--- config.mk ---
export PLATFORM = asap7
export DESIGN_NAME = kw_rr_arbiter_n
export DESIGN_NICKNAME = d
export VERILOG_FILES = /design/src/rtl/kw_rr_arbiter_n.sv
export SDC_FILE = /design/constraint.sdc
export NUM_CORES = 1
export LEC_CHECK = 0
export ABC_AREA = 1
export BUFFER_PORTS_ARGS = -buffer_cell BUFx4_ASAP7_75t_R
export CAP_MARGIN = 30
export CORE_ASPECT_RATIO = 1.75
export CORE_MARGIN = 1
export CORE_UTILIZATION = 30
export CORNER = TC
export DETAILED_ROUTE_END_ITERATION = 12
export HOLD_SLACK_MARGIN = 5.0
export PLACE_DENSITY_LB_ADDON = 0.1
export SLEW_MARGIN = 40
export SYNTH_ARGS = -nofsm -noshare
export SYNTH_HDL_FRONTEND = slang
export SYNTH_SLANG_ARGS = --single-unit
--- constraint.sdc ---
# times in ps, capacitances in fF
create_clock -name i_clk -period 850 [get_ports i_clk]
set_input_delay 127.5 -clock i_clk [delete_from_list [all_inputs] [get_ports i_clk]]
set_output_delay 127.5 -clock i_clk [all_outputs]
set_load 2 [all_outputs]
--- src/rtl/kw_rr_arbiter_n.sv ---
// rtl/kw_rr_arbiter_n.sv - N-requester round-robin arbiter with registered one-entry output slot
//
// Shares one output channel between N valid/ready requesters. A rotating
// priority pointer picks at most one requester per cycle; its word is routed
// through a one-hot select into a registered output slot. With PACKET=1 the
// grant is held on one requester from its first beat until its last beat.
//
// Ports:
//   i_clk, i_rst       clock, synchronous active-high reset
//   i_valid/o_ready    per-requester handshake (o_ready at most one-hot)
//   i_data[N]          per-requester data word
//   i_last             per-requester end-of-packet flag (used when PACKET=1)
//   o_valid/i_ready    output slot handshake
//   o_data, o_last     captured word and its end-of-packet flag
//   o_grant_onehot     one-hot source of o_data (zero when o_valid=0)
//   o_grant_idx        binary source of o_data (zero when o_valid=0)

module kw_rr_arbiter_n #(
    parameter int N      = 4,
    parameter int WIDTH  = 16,
    parameter int PACKET = 0
) (
    input  logic                 i_clk,
    input  logic                 i_rst,
    input  logic [N-1:0]         i_valid,
    output logic [N-1:0]         o_ready,
    input  logic [WIDTH-1:0]     i_data [N],
    input  logic [N-1:0]         i_last,
    output logic                 o_valid,
    input  logic                 i_ready,
    output logic [WIDTH-1:0]     o_data,
    output logic                 o_last,
    output logic [N-1:0]         o_grant_onehot,
    output logic [$clog2(N)-1:0] o_grant_idx
);

    localparam int IW = $clog2(N);

    typedef enum logic {
        ST_UNLOCKED,
        ST_LOCKED
    } lock_state_t;

    lock_state_t     r_state;
    lock_state_t     w_state_next;
    logic [IW-1:0]   r_ptr;
    logic [IW-1:0]   r_lock_idx;
    logic [IW-1:0]   w_lock_idx_next;
    logic [IW-1:0]   w_win;
    logic [IW-1:0]   w_scan_idx;
    int              w_scan_sum;
    logic            w_has_win;
    logic            w_slot_free;
    logic            w_xfer;
    logic            w_win_last;
    logic [N-1:0]    w_onehot;
    logic [WIDTH-1:0] w_sel_data;

    // Winner: the locked requester only, or the first valid requester at or
    // after the pointer. The scan runs from the farthest offset down so the
    // nearest valid requester is the last (and therefore winning) assignment.
    always_comb begin
        w_win      = '0;
        w_has_win  = 1'b0;
        w_scan_sum = 0;
        w_scan_idx = '0;
        if (r_state == ST_LOCKED) begin
            w_win     = r_lock_idx;
            w_has_win = i_valid[r_lock_idx];
        end else begin
            for (int i = N - 1; i >= 0; i--) begin
                w_scan_sum = int'(r_ptr) + i;
                if (w_scan_sum >= N) begin
                    w_scan_sum = w_scan_sum - N;
                end
                w_scan_idx = IW'(w_scan_sum);
                if (i_valid[w_scan_idx]) begin
                    w_win     = w_scan_idx;
                    w_has_win = 1'b1;
                end
            end
        end
    end

    assign w_slot_free = !o_valid || i_ready;
    assign w_xfer      = w_slot_free && w_has_win && !i_rst;
    assign w_win_last  = (PACKET != 0) && i_last[w_win];
    assign w_onehot    = {{(N-1){1'b0}}, 1'b1} << w_win;
    assign o_ready     = w_xfer ? w_onehot : '0;

    // AND-OR one-hot select of the winning requester's word.
    always_comb begin
        w_sel_data = '0;
        for (int k = 0; k < N; k++) begin
            if (w_onehot[k]) begin
                w_sel_data = w_sel_data | i_data[k];
            end
        end
    end

    // Packet lock: a non-last beat locks onto its requester, the last beat
    // releases it. A single-beat packet never enters LOCKED.
    always_comb begin
        w_state_next    = r_state;
        w_lock_idx_next = r_lock_idx;
        if ((PACKET != 0) && w_xfer) begin
            case (r_state)
                ST_UNLOCKED: begin
                    if (!w_win_last) begin
                        w_state_next    = ST_LOCKED;
                        w_lock_idx_next = w_win;
                    end
                end
                ST_LOCKED: begin
                    if (w_win_last) begin
                        w_state_next = ST_UNLOCKED;
                    end
                end
                default: w_state_next = ST_UNLOCKED;
            endcase
        end
    end

    always_ff @(posedge i_clk) begin
        if (i_rst) begin
            r_state    <= ST_UNLOCKED;
            r_lock_idx <= '0;
        end else begin
            r_state    <= w_state_next;
            r_lock_idx <= w_lock_idx_next;
        end
    end

    always_ff @(posedge i_clk) begin
        if (i_rst) begin
            r_ptr          <= '0;
            o_valid        <= 1'b0;
            o_data         <= '0;
            o_last         <= 1'b0;
            o_grant_onehot <= '0;
            o_grant_idx    <= '0;
        end else if (w_slot_free) begin
            if (w_xfer) begin
                o_valid        <= 1'b1;
                o_data         <= w_sel_data;
                o_last         <= w_win_last;
                o_grant_onehot <= w_onehot;
                o_grant_idx    <= w_win;
                // In packet mode the pointer only moves past a finished packet.
                if ((PACKET == 0) || w_win_last) begin
                    r_ptr <= (w_win == IW'(N - 1)) ? '0 : w_win + 1'b1;
                end
            end else begin
                // Slot drains with nothing to refill it; data/last keep their values.
                o_valid        <= 1'b0;
                o_grant_onehot <= '0;
                o_grant_idx    <= '0;
            end
        end
    end

endmodule

# Yosys cells after proc, flatten, opt, wreduce, memory -nomap -nowiden
# Cells that the tools add are included.
# word_totals
regBits	25
input_bits	75
out_inout_bits	28
elab_cells	60
# classes
add_sub_neg	8
n_lt_le_gt_ge	8
eq_ne	1
n_shift	1
n_mux	28
bitwise	3
reduce_logical	6
# op_table
cell	count
$mux W16	4
$or A16 B16 Y16	3
$mux W2	10
$lt A2 B3 Y1 const B	4
$ge A3 B3 Y1 const B	3
$mux W1	9
$bmux W1 S2	4
$sub A2 B1 Y2 const B	4
$add A2 B2 Y3 const B	2
$mux W4	1
$shl A1 B2 Y4 const A	1
$add A2 B1 Y3 const B	1
$ge A2 B3 Y1 const B	1
$add A2 B1 Y2 const B	1
$eq A2 B2 Y1 const B	1
$logic_and A1 B1 Y1	2
$logic_not A1 Y1	2
$reduce_and A2 Y1	1
$logic_or A1 B1 Y1	1

# Depth between registers and ports, before layout
# Gate-level depths: netlist of run 1.
# logic_depth
depth_word	17
mapped_depth	14
mapped_depth_nobuf	12

# Worst setup path after synthesis of run 1
# Ideal clock, no wire load.
# synth_timing
path_kind	input to output
start	in i_valid[2]
end	out o_ready[3]
arrival_ps	366.3
required_ps	722.5
setup_slack_ps	356.2
path_stages	10
path_buffers	1
path_cell_list	INVx1 > NOR2x1 > NOR2x2 > NOR2x1 > NOR2x2 > OAI21x1 > NAND2x2 > AOI21x1 > BUFx6f > AND2x4
# synth_between
elab_chain_cells	9
word_cells_on_any_way	20
classes_between	shift: 1; mux: 17; reduce/logical: 2
# synth_rtl
item	line_no	rtl
from (decl)	25	input logic [N-1:0] i_valid,
$bmux W1 S2	77	if (i_valid[w_scan_idx]) begin
$mux W1 (not written as such)	77	
$mux W1 (4 in series)	77	
$logic_and A1 B1 Y1 (2 in series)	86	assign w_xfer = w_slot_free && w_has_win && !i_rst;
$mux W4 (*)	89	assign o_ready = w_xfer ? w_onehot : '0;
to (decl)	26	output logic [N-1:0] o_ready,
# Mark *: on every way between the ends. The rest lies on a longest branch, timed or not. The select of a mux whose other input is x is not followed.

# Final worst setup path of run 1
# layout_timing
start	reg r_ptr[0]
end	out o_ready[3]
# layout_between
elab_chain_cells	12
word_cells_on_any_way	35
classes_between	add/sub: 7; order compare: 4; shift: 1; mux: 21; reduce/logical: 2
# layout_rtl
item	line_no	rtl
from (decl)	46	logic [IW-1:0] r_ptr;
from (signal assigned)	151	r_ptr <= (w_win == IW'(N - 1)) ? '0 : w_win + 1'b1;
$add A2 B2 Y3	72	w_scan_sum = int'(r_ptr) + i;
$ge A3 B3 Y1 / $sub A2 B1 Y2 (equally long branches)	73, 74	
$mux W2	73	if (w_scan_sum >= N) begin
$bmux W1 S2	77	
$mux W1 (not written as such)	77	
$mux W1 (4 in series)	77	
$logic_and A1 B1 Y1 (2 in series)	86	
$mux W4 (*)	89	
# Marked as above.

==> results.sh, run 1 <==
export IMPL_p_sw_w=0.000214
export IMPL_wirelength_um=883
export IMPL_p_clk_share_pct=7.5
export IMPL_n_antenna_cell=0
export IMPL_grt_util_all_layers_pct=6.76
export IMPL_drive_above_1_share_pct=32.0
export IMPL_pwr_share_comb_pct=76.2
export IMPL_end_kind="primary output"
export IMPL_swShare_pct=53.4
export IMPL_numCtsBuffers=3
export IMPL_power_density_mw_per_mm2=8590
export IMPL_ys_warn_count=1
export IMPL_critPathLaunchType="flip-flop"
export IMPL_slew_viol_final=0
export IMPL_core_area_um2=110
export IMPL_dieArea_um2=162
export IMPL_max_slew_margin_pct=48.8
export IMPL_via_per_inst=5.48
export IMPL_min_path_type="reg -> reg"
export IMPL_fin_tns_setup_ps=0
export IMPL_rows=51
export IMPL_syn_area_um2=34.1
export IMPL_layoutNonFillerInstCount=493
export IMPL_cts_sinks=25
export IMPL_finClkSkew_ps=3.48
export IMPL_total_power_w=0.000401
export IMPL_htreeDepth=1
export IMPL_use_m2_pct=12.1
export IMPL_p_seq_share_pct=16.4
export IMPL_drv_cap=0
export IMPL_crit_path_cell_trace="INVx2 -> NAND2x1 -> NAND2x1 -> NAND2x1 -> INVx1 -> NAND3x1 -> INVx1 -> OR3x1 -> INVx1 -> BUFx3 -> AND2x4 -> BUFx4"
export IMPL_syn_area_per_cell_um2=0.113
export IMPL_clk_path_buf_depth=2
export IMPL_cts_tree="built"
export IMPL_clock_latency_ps=56
export IMPL_critPathKind="reg -> out"
export IMPL_cts_root_buffer="BUFx4"
export IMPL_drc=0
export IMPL_outcome="completed"
export IMPL_route_vias_total=2700
export IMPL_finalHoldViolations=0
export IMPL_yosysUniqueCellTypes=24
export IMPL_timing_final_crit_share_pct=80.8
export IMPL_grt_pass1_vias=2779
export IMPL_fin_crit_ps=687
export IMPL_slowest_delay_ps=122
export IMPL_rsz0062_at_grt="false"
export IMPL_dp_cells=489
export IMPL_setup_viol=0
export IMPL_ys_seq_area_share_pct=21.3
export IMPL_cts_hold_buf=0
export IMPL_grt_pass1_wl_mm=1.36
export IMPL_syn_to_final_growth_pct=36.7
export IMPL_crit_arrival_ps=559
export IMPL_synth_seq_cells=25
export IMPL_ir_drop_mv=3.09
export IMPL_synth_cells=302
export IMPL_tightest_slew_ps=164
export IMPL_hpwlAfterDp_um=709
export IMPL_final_core_util_pct=42.4
export IMPL_grt_overflow=0
export IMPL_start_util_pct=31.0
export IMPL_cp_required_ps=723
export IMPL_grt_busiest_layer="M3"
export IMPL_fmax_mhz=1460
export IMPL_p_int_w=0.000187
export IMPL_grt_max_degree=34
export IMPL_die_y_um=16.1
export IMPL_syn_nets=377
export IMPL_use_m4_pct=1.50
export IMPL_ant_nets=0
export IMPL_io_buffer_count=97
export IMPL_cts_setup_buffers=0
export IMPL_slowest_stage="DFFHQNx1"
export IMPL_path_max_fanout=21
export IMPL_place_congestion=0.524
export IMPL_wl_per_cell_um=1.79
export IMPL_grtUsagem3_pct=15.7
export IMPL_firstDrtPassIters=2
export IMPL_die_w_um=10.1
export IMPL_fin_nets=467
export IMPL_cts_clk_slew_worst_paths_ps=29
export IMPL_cts_repair_resized=0
export IMPL_ios=103
export IMPL_leakage_nw=38.0
export IMPL_holdWs_ps=64.7
export IMPL_drt_first_iter_violations=45
[state kept, by name (all words and copies together) (netlist names)]
name and count:
o_grant_idx 2, o_valid 1, r_ptr 2, o_data 16
o_grant_onehot 4
[layout by cell type (no fill, tap or decap), drive strengths merged]
| cell | instances |
|---|---|
| NAND3 | 33 |
| NOR3 | 1 |
| BUF | 107 |
| TIELO | 1 |
| OR3 | 2 |
| XNOR2 | 1 |
| AO32 | 1 |
| AND2 | 7 |
| INV | 35 |
| OA21 | 3 |
| AOI21 | 22 |
| AND3 | 2 |
| DFFHQN | 25 |
| OAI21 | 8 |
| NAND2 | 83 |
| NOR2 | 36 |
| AO21 | 23 |
| XOR2 | 1 |
[synthesized netlist by cell type]
| cell type | n | area share [%] |
|---|---|---|
| NAND2x1 | 82 | 21 |
| INVx1 | 34 | 4.4 |
| NAND3x1 | 33 | 15 |
| NOR2x1 | 31 | 7.9 |
| DFFHQNx1 | 25 | 21 |
| AO21x1 | 23 | 5.9 |
| AOI21x1 | 22 | 7.5 |
| OAI21x1 | 8 | 2.7 |
| BUFx2 | 7 | 1.5 |
| BUFx3 | 7 | 1.8 |
| AND2x2 | 5 | 1.3 |
| NOR2x2 | 5 | 2.1 |
| BUFx6f | 4 | 1.7 |
| OA21x2 | 3 | 0.90 |
| AND2x4 | 2 | 0.85 |
| AND3x1 | 2 | 0.51 |
| OR3x1 | 2 | 0.51 |
| AO32x1 | 1 | 0.34 |
| INVx2 | 1 | 0.17 |
| NAND2x2 | 1 | 0.43 |
| NOR3x1 | 1 | 0.47 |
| TIELOx1 | 1 | 0.13 |
| XNOR2x1 | 1 | 0.51 |
| XOR2x2 | 1 | 0.47 |
[per-layer routing]
layer	up-vias	wire, µm
M7	-	0
M6	0	0
M5	0	51
M4	48	67
M3	134	479
M2	1394	285
M1	1124	-
[layout make-up]
| type | instances | area, µm² |
|---|---|---|
| fill | 625 | 63.4 |
| multi-input combinational | 223 | 23.6 |
| timing repair buffer | 103 | 10.5 |
| sequential | 25 | 7.29 |
| tap | 102 | 2.97 |
| inverter | 35 | 1.55 |
| clock buffer | 4 | 0.744 |
| tie | 1 | 0.0437 |
[per-stage QoR]
step                      worst slack (ps)  instance area [µm²]
final                                  163                 46.7
after global routing                   136                 46.7
after CTS                              156                 46.7
after detailed placement               222                 45.9
after global placement                 224                 45.7
after floorplan                        356                 34.1
[worst paths after layout]
path | startpoint | end | slack [ps] | depth (start not counted)
setup / recovery | r_ptr[0]$_SDFFE_PP0P_ | o_ready[3] | 163 | 12
hold / removal | o_grant_onehot[3]$_SDFFE_PP0P_ | o_grant_onehot[3]$_SDFFE_PP0P_ | 65 | 2
setup reg to reg | r_ptr[0]$_SDFFE_PP0P_ | o_grant_onehot[3]$_SDFFE_PP0P_ | 348 | 12
hold reg to reg | o_grant_onehot[3]$_SDFFE_PP0P_ | o_grant_onehot[3]$_SDFFE_PP0P_ | 65 | 2
[cell families (layout without fill, tap and decap cells)]
family / count (synthesis) / after routing / synth area share (%)
simple gates: 164 / 164 / 50.6
compound gates: 57 / 57 / 17.4
buf+inv: 53 / 142 / 9.52
flops: 25 / 25 / 21.3
xor+xnor: 2 / 2 / 0.982
other cells: 1 / 1 / 0.128
[worst max-delay path: cells and delay by family, from the launching register on]
family | cells | cell delay [ps]
DFF | 1 | 122
buffers and inverters | 6 | 178
and+or+nand+nor | 6 | 193
[power by group through the flow]
| stage | clock [W] | sequential [W] | combinational (W) |
|---|---|---|---|
| 2_1_floorplan | 0 | 0.0000618 | 0.000264 |
| 3_3_place_gp | 0 | 0.0000675 | 0.000304 |
| 3_5_place_dp | 0 | 0.0000675 | 0.000311 |
| 4_1_cts | 0.0000306 | 0.0000658 | 0.000311 |
| 5_1_grt | 0.0000315 | 0.0000666 | 0.000323 |
| 6_report | 0.0000299 | 0.0000656 | 0.000305 |
No activity file was read; power rests on OpenSTA's default activity.
==> run 2, diff against run 1 <==
==> constraint.sdc (replaced) <==
# times in ps, capacitances in fF
create_clock -name i_clk -period 650 [get_ports i_clk]
set_input_delay 97.5 -clock i_clk [delete_from_list [all_inputs] [get_ports i_clk]]
set_output_delay 97.5 -clock i_clk [all_outputs]
set_load 2 [all_outputs]
==> run 2 against run 1 <==
Global-route usage rose by 0.070 points. Cell count up 0.20%. Clock skew rose by 0.70 ps. Largest power group unchanged. Critical path type unchanged.
==> results.sh, run 2 (synthesis gave the netlist of run 1 again) <==
export IMPL_rows=51
export IMPL_use_m2_pct=13.0
export IMPL_drc=0
export IMPL_dieArea_um2=162
export IMPL_placed_cell_area_um2=45.9
export IMPL_crit_arrival_ps=454
export IMPL_cp_required_ps=553
export IMPL_rsz0062_at_grt="false"
export IMPL_start_util_pct=31.0
export IMPL_critPathLaunchType="flip-flop"
export IMPL_clock_latency_ps=56
export IMPL_p_int_w=0.000232
export IMPL_io_buffer_count=97
export IMPL_p_sw_w=0.000278
export IMPL_setup_viol=0
export IMPL_ios=103
export IMPL_grt_pass1_wl_mm=1.37
export IMPL_path_max_fanout=18
export IMPL_hpwlAfterDp_um=709
export IMPL_grt_overflow=0
export IMPL_layoutNonFillerInstCount=494
export IMPL_fmax_mhz=1810
export IMPL_drt_first_iter_violations=49
export IMPL_fin_tns_setup_ps=0
export IMPL_cts_tree="built"
export IMPL_largest_register_ffs=16
export IMPL_grt_max_degree=34
export IMPL_cts_setup_buffers=0
export IMPL_use_m4_pct=1.47
export IMPL_leakage_nw=37.5
export IMPL_route_vias_total=2671
export IMPL_outcome="completed"
export IMPL_total_power_w=0.000509
export IMPL_dp_slack_ps=145
export IMPL_die_y_um=16.1
export IMPL_nFillCells=609
export IMPL_end_kind="primary output"
export IMPL_fin_crit_ps=552
export IMPL_p_clk_share_pct=5.8
export IMPL_wl_per_cell_um=1.79
export IMPL_tightest_slew_ps=170
export IMPL_via_per_inst=5.41
export IMPL_multi_input_area_um2=23.6
export IMPL_fin_ws_ps=98.4
export IMPL_power_density_mw_per_mm2=11000
export IMPL_htreeDepth=1
export IMPL_grt_util_all_layers_pct=6.83
export IMPL_max_slew_margin_pct=46.9
export IMPL_max_flop_register="o_data"
export IMPL_grt_pass1_vias=2789
export IMPL_finalHoldViolations=0
export IMPL_timing_final_crit_share_pct=84.9
export IMPL_ant_nets=0
export IMPL_grtUsagem3_pct=15.1
export IMPL_grt_busiest_layer="M3"
export IMPL_numCtsBuffers=3
export IMPL_cts_root_buffer="BUFx4"
export IMPL_firstDrtPassIters=3
export IMPL_slew_viol_final=0
export IMPL_p_seq_share_pct=15.9
export IMPL_cts_clk_slew_worst_paths_ps=29
export IMPL_cts_repair_resized=0
export IMPL_min_path_type="reg -> reg"
export IMPL_reg_top3="o_data: 16 flops, o_grant_onehot: 4 flops"
export IMPL_place_congestion=0.524
export IMPL_finClkSkew_ps=4.18
export IMPL_critPathKind="reg -> out"
export IMPL_final_cell_mix="BUFx4 (100), NAND2x1 (82), INVx1 (34), NAND3x1 (33), NOR2x1 (31)"
export IMPL_final_common_cell="BUFx4"
export IMPL_cts_hold_buf=0
export IMPL_n_antenna_cell=0
export IMPL_cts_sinks=25
export IMPL_clk_path_buf_depth=2
export IMPL_final_area_um2=46.4
export IMPL_regArea_um2=7.29
export IMPL_pwr_share_comb_pct=78.3
export IMPL_fin_nets=468
export IMPL_ir_drop_mv=3.14
export IMPL_swShare_pct=54.5
export IMPL_drive_above_1_share_pct=32.1
export IMPL_reg2reg_slack_ps=210
export IMPL_syn_to_final_growth_pct=36.0
export IMPL_dp_cells=490
export IMPL_die_w_um=10.1
export IMPL_drv_cap=0
export IMPL_core_area_um2=110
export IMPL_wirelength_um=882
[run 2: cell types whose count changed in the layout (fill, tap and decap cells not counted)]
cell,before,now
BUFx10,0,1
BUFx4f,1,0
BUFx6f,1,0
BUFx3,4,7
BUFx24,1,0
[run 2: stage by stage]
stage          hold slack, ps  util (%)
2_1_floorplan            63.4         -
3_5_place_dp             65.0      41.7
5_1_grt                  67.0      42.2
3_3_place_gp             65.4      41.7
4_1_cts                  64.8      42.2
6_report                 64.9      42.2
[run 2: layout make-up]
class                      count  area share, %
inverter                      35           3.33
tie                            1         0.0942
multi-input combinational    223           50.7
tap                          102           6.41
timing repair buffer         104           22.6
sequential                    25           15.7
clock buffer                   4           1.10
[run 2: path summary, 6_finish.rpt]
| kind | start | to | depth (start not counted) |
|---|---|---|---|
| hold reg to reg | o_grant_idx[1]$_SDFFE_PP0P_ | o_grant_idx[1]$_SDFFE_PP0P_ | 2 |
| setup / recovery | r_ptr[0]$_SDFFE_PP0P_ | o_ready[3] | 13 |
| hold / removal | o_grant_idx[1]$_SDFFE_PP0P_ | o_grant_idx[1]$_SDFFE_PP0P_ | 2 |
| setup reg to reg | r_ptr[0]$_SDFFE_PP0P_ | o_data[2]$_SDFFE_PP0P_ | 14 |
[run 2: power by group through the flow]
stage	Clock (W)	Sequential [W]	Combinational [W]
global route	0.0000316	0.0000822	0.000423
detailed placement	0	0.0000836	0.000405
floorplan	0	0.0000808	0.000345
finish	0.0000295	0.0000811	0.000399
CTS	0.0000305	0.0000814	0.000406
global placement	0	0.0000836	0.000404
[run 2: per-layer routing]
layer  wire length (µm)  part of all wire [%]
M6                    0                     0
M5                   57                   6.5
M2                  308                    35
M7                    0                     0
M4                   57                   6.5
M3                  459                    52
[run 2: critical path, stage by stage, from the launching register on]
cell and delay, ps:
DFFHQNx1 54, BUFx3 38, INVx2 29, NAND2x1 22, NAND2x1 20, NAND2x1 17, INVx1 12, NAND3x1 15
INVx1 11, OR3x1 30, INVx1 30, BUFx3 54, AND2x4 34, BUFx4 26
